**config.mk**
```make
export PLATFORM = asap7
export DESIGN_NAME = ram_responder
export DESIGN_NICKNAME = d
export VERILOG_FILES = /design/src/rtl/ram_responder.sv
export SDC_FILE = /design/constraint.sdc
export NUM_CORES = 2
export LEC_CHECK = 0
export BUFFER_PORTS_ARGS = -buffer_cell BUFx4_ASAP7_75t_R
export CORE_MARGIN = 2
export CORE_UTILIZATION = 54
export CORNER = TC
export DETAILED_ROUTE_END_ITERATION = 10
export GPL_TIMING_DRIVEN = 0
export MAX_ROUTING_LAYER = M5
export PLACE_DENSITY = 0.8
export SYNTH_ARGS = -nofsm -noshare
export SYNTH_HDL_FRONTEND = slang
export SYNTH_SLANG_ARGS = --single-unit
```
**constraint.sdc**
```tcl
# times in ps, capacitances in fF
create_clock -name clk -period 920 [get_ports clk]
set_input_delay 46 -clock clk [delete_from_list [all_inputs] [get_ports clk]]
set_output_delay 46 -clock clk [all_outputs]
set_load 2 [all_outputs]
```
**src/rtl/ram_responder.sv**
```systemverilog
// 256x8 RAM with CPU read/write handshake and a sequential program loader.
// Optional MEM_PARITY_EN adds a per-byte even-parity bit and the parity_err output.
module ram_responder (
    input  logic       clk,
    input  logic       reset,
    // "program" is a reserved word in SystemVerilog, so the mode select is prog_mode
    input  logic       prog_mode,
    input  logic       prog_valid,
    input  logic [7:0] prog_data,
    input  logic       en_mar,
    input  logic [7:0] mar_in,
    input  logic       en_mem,
    input  logic       rw_mem,
    input  logic [7:0] wr_data,
    output logic [7:0] rd_data,
    output logic       mem_ready,
    output logic [7:0] prog_addr,
    output logic       prog_wrap
`ifdef MEM_PARITY_EN
    ,
    output logic       parity_err
`endif
);

    typedef enum logic [1:0] {IDLE, READ, WRITE, PROG} state_t;

    state_t     state, next_state;
    logic [7:0] mar;
    logic [7:0] mem [256];
    logic [7:0] acc_addr;
    logic       accept, cpu_we, prog_we, done, rd_done;

    always_comb begin
        next_state = state;
        if (prog_mode) begin
            next_state = PROG;
        end else begin
            case (state)
                IDLE:    if (en_mem) next_state = rw_mem ? READ : WRITE;
                READ:    next_state = IDLE;
                WRITE:   next_state = IDLE;
                PROG:    next_state = IDLE;
                default: next_state = IDLE;
            endcase
        end
    end

    // A same-edge MAR load forwards mar_in to the access being accepted.
    assign acc_addr = en_mar ? mar_in : mar;
    assign accept   = (state == IDLE) && !prog_mode && en_mem;
    assign cpu_we   = accept && !rw_mem && !reset;
    assign prog_we  = (state == PROG) && prog_mode && prog_valid && !reset;
    // Entering PROG out of READ/WRITE aborts the completion pulse.
    assign done     = ((state == READ) || (state == WRITE)) && !prog_mode;
    assign rd_done  = done && (state == READ);

    always_ff @(posedge clk) begin
        if (reset) begin
            state     <= IDLE;
            mar       <= 8'h00;
            rd_data   <= 8'h00;
            mem_ready <= 1'b0;
            prog_addr <= 8'h00;
            prog_wrap <= 1'b0;
        end else begin
            state     <= next_state;
            mem_ready <= done;
            if (en_mar)  mar     <= mar_in;
            if (rd_done) rd_data <= mem[mar];
            if (prog_we) begin
                prog_addr <= prog_addr + 8'd1;
                if (prog_addr == 8'hFF) prog_wrap <= 1'b1;
            end
        end
    end

    // Memory array is deliberately outside the reset domain.
    always_ff @(posedge clk) begin
        if (cpu_we)       mem[acc_addr]  <= wr_data;
        else if (prog_we) mem[prog_addr] <= prog_data;
    end

`ifdef MEM_PARITY_EN
    logic mem_par [256];

    always_ff @(posedge clk) begin
        if (cpu_we)       mem_par[acc_addr]  <= ^wr_data;
        else if (prog_we) mem_par[prog_addr] <= ^prog_data;
    end

    always_ff @(posedge clk) begin
        if (reset) parity_err <= 1'b0;
        else       parity_err <= rd_done && ((^mem[mar]) != mem_par[mar]);
    end
`endif

endmodule

```
==> impl_metrics.json <==
{
  "wl_m3_mm": 28.2,
  "tightest_slew_ps": 212,
  "dp_slack_ps": 321,
  "power_density_nw_per_um2": 3900,
  "cp.arrival_ps": 786,
  "worst-endpoint-required_ps": 1028,
  "cts.sinks": 2076,
  "cap_viol_max_count": 0,
  "crit_path_start": "mar[1]",
  "crit_path_start_kind": "flop",
  "status": "finished, final reports clean",
  "io_buffers": 47,
  "placed_area_um2": 1460,
  "die_y_um": 55.7,
  "cts_setup_buffers": 0,
  "fill_cells": 12574,
  "drt_iter0_markers": 5948,
  "setup.worst_path.end_class": "flop",
  "layout_setup_ws_ps": 242,
  "cts.clk_slew.worst_paths_ps": 19,
  "fin_cells": 11912,
  "fmaxAchievable_mhz": 1470,
  "async_reset_ff_share_pct": 0,
  "grt_max_degree": 27,
  "clock_path_buffers": 3,
  "avgSynthCellArea_um2": 0.130,
  "fin_area_um2": 1530,
  "place_inst": 11675,
  "setup_violations": 0,
  "clock_latency_ps": 121,
  "drt_wl_total_mm": 72.1,
  "grt_usage_pct": 34.1,
  "cp_max_fo": 10,
  "die-area_um2": 3100,
  "post_drt_via_cell_ratio": 11.4,
  "clock-root-buffer": "BUFx16f",
  "wl_m2_mm": 16.1,
  "diodes": 0,
  "grt_pass1_wl_mm": 89.5,
  "io_pins": 49,
  "syn-num-nets": 11087,
  "wl_per_cell_um": 6.06,
  "utilization_pct": 57.8,
  "synth_top_flop_cell": "DFFHQNx1",
  "leakagePower_nw": 1640,
  "drv_slew": 0,
  "synth_seq_cells": 2076,
  "yosysSeqAreaShare_pct": 42.0,
  "finalHoldViolCount": 0,
  "synth_area_um2": 1440,
  "fp.dieW_um": 55.7,
  "dr.pass1.iters": 9,
  "cts_max_level": 3,
  "num_vias": 136027,
  "fin_setup_tns_ps": 0,
  "netlist-cell-type-count": 40,
  "r2r_start": "mar[1]",
  "drc": 0,
  "gr-total-overflow": 0,
  "worstSetupPathType": "flop to flop",
  "cts_tree": "done",
  "rows": 190,
  "r2r_setup_slack_ps": 242,
  "drive_gt1_share_pct": 42.5,
  "use_m2_pct": 46.9,
  "drtAntennaViolNets": 0,
  "dp_hpwl_mm": 48.5,
  "fin_crit_sh_pct": 73.7,
  "grt_busiest_layer": "M2",
  "wl_m4_mm": 19.8,
  "rsz0062_at_grt": "false",
  "hp-class": "primary input to flop",
  "core_area_um2": 2650,
  "grt_use_m3_pct": 45.7,
  "period_needed_ps": 678,
  "hp-start": "rw_mem",
  "postCtsResizedCells": 0,
  "slew_headroom_pct": 33.7,
  "initial_core_util_pct": 54.5,
  "skew_ps": 19.0,
  "final_nets": 11284,
  "hold_buffers": 40,
  "finalPower_mw": 5.97,
  "hold_slack_ps": 16.3,
  "use_m4_pct": 24.0,
  "synthToLayoutAreaGrowth_pct": 6.09,
  "irDropWorstVdd_v": 0.00266,
  "yosys_warnings": 1,
  "syn-instance-count": 11056,
  "place_congestion": 0.959,
  "cts_inserted_buffers": 108,
  "grt_pass1_vias": 99173
}
==> synthesized netlist by cell type, types with 2 or more instances <==
master | instances | area (um2)
AO33x2 | 29 | 4.23
NOR2x1 | 128 | 11.2
OA211x2 | 660 | 77.0
OA33x2 | 61 | 8.89
BUFx6f | 24 | 3.50
BUFx12f | 2 | 0.525
OAI21x1 | 85 | 9.91
AOI21x1 | 4 | 0.467
BUFx2 | 860 | 62.7
AO211x2 | 2 | 0.467
OA21x2 | 2143 | 219
BUFx3 | 141 | 12.3
AND2x2 | 220 | 19.2
INVx2 | 2 | 0.117
AND4x1 | 2 | 0.204
AND2x4 | 14 | 2.04
OAI22x1 | 2 | 0.292
OR3x1 | 16 | 1.40
NAND2x1 | 2218 | 194
AO32x1 | 22 | 2.57
NAND2x2 | 125 | 18.2
OA221x2 | 26 | 6.07
BUFx5 | 2 | 0.233
OR2x2 | 204 | 17.8
OR4x1 | 85 | 8.68
OR5x1 | 7 | 0.816
AND3x1 | 32 | 2.80
AOI211x1 | 133 | 23.3
DFFHQNx1 | 2076 | 605
INVx1 | 643 | 28.1
BUFx4f | 11 | 1.28
NOR2x2 | 2 | 0.292
AO22x1 | 4 | 0.525
AND5x1 | 8 | 0.933
AO21x1 | 983 | 86.0
AO221x1 | 76 | 11.1
==> cells by family after synthesis <==
family | after synthesis | synth area share [%]
AO/OA/AOI/OAI | 4231 | 31.2
XOR/XNOR | 3 | 0.0344
buffers and inverters | 1685 | 7.55
flip-flops | 2076 | 42.0
AND/OR/NAND/NOR | 3061 | 19.3
==> area by class of cell <==
| cell class | count | area [um2] | area share [%] |
|---|---|---|---|
| Multi-Input combinational cell | 7295 | 728 | 47.6 |
| Sequential cell | 2076 | 605 | 39.6 |
| Timing Repair Buffer | 87 | 7.71 | 0.504 |
| Tap cell | 572 | 16.7 | 1.09 |
| Buffer | 1040 | 80.6 | 5.27 |
| Inverter | 645 | 28.2 | 1.85 |
| Clock inverter | 38 | 5.39 | 0.353 |
| Clock buffer | 159 | 58.1 | 3.79 |
==> final timing paths <==
check             cells after the start     endpoint
setup / recovery                     10   rd_data[2]
hold / removal                        6     state[1]
setup reg to reg                     10   rd_data[2]
hold reg to reg                       1  mem[110][5]
==> registers in the layout (all words and copies together), names as in the netlist <==
register / count
mem: 2048
rd_data: 8
mar: 8
prog_wrap: 1
state: 2
mem_ready: 1
prog_addr: 8
==> placed cells by master, fill, tap and decap left out, types with 141 or more instances in the layout <==
cell	count
OA21x2	2143
OA211x2	660
BUFx3	141
BUFx2	908
NAND2x1	2218
OR2x2	204
AO21x1	983
DFFHQNx1	2076
INVx1	643
AND2x2	220
==> report_power, final <==
| part | switching, mW | internal (mW) | leakage (nW) |
|---|---|---|---|
| Clock | 1.06 | 1.44 | 98.7 |
| Combinational | 0.512 | 0.233 | 1100 |
| Sequential | 0.0174 | 2.71 | 444 |
==> worst max-delay path, cell delays in order (launching register included) <==
cell	delay, ps
DFFHQNx1	51
BUFx3	34
BUFx2	56
BUFx2	65
BUFx2	87
BUFx3	69
AOI211x1	63
OA33x2	61
AO21x1	32
AO221x1	42
AO221x1	35
==> metal layers <==
layer,vias to the layer above,share of wire [%]
M1,37780,-
M2,70048,22
M3,21888,39
M4,6311,27
M5,0,11
M6,0,0
M7,-,0
Power figures use the tool's default switching activity.
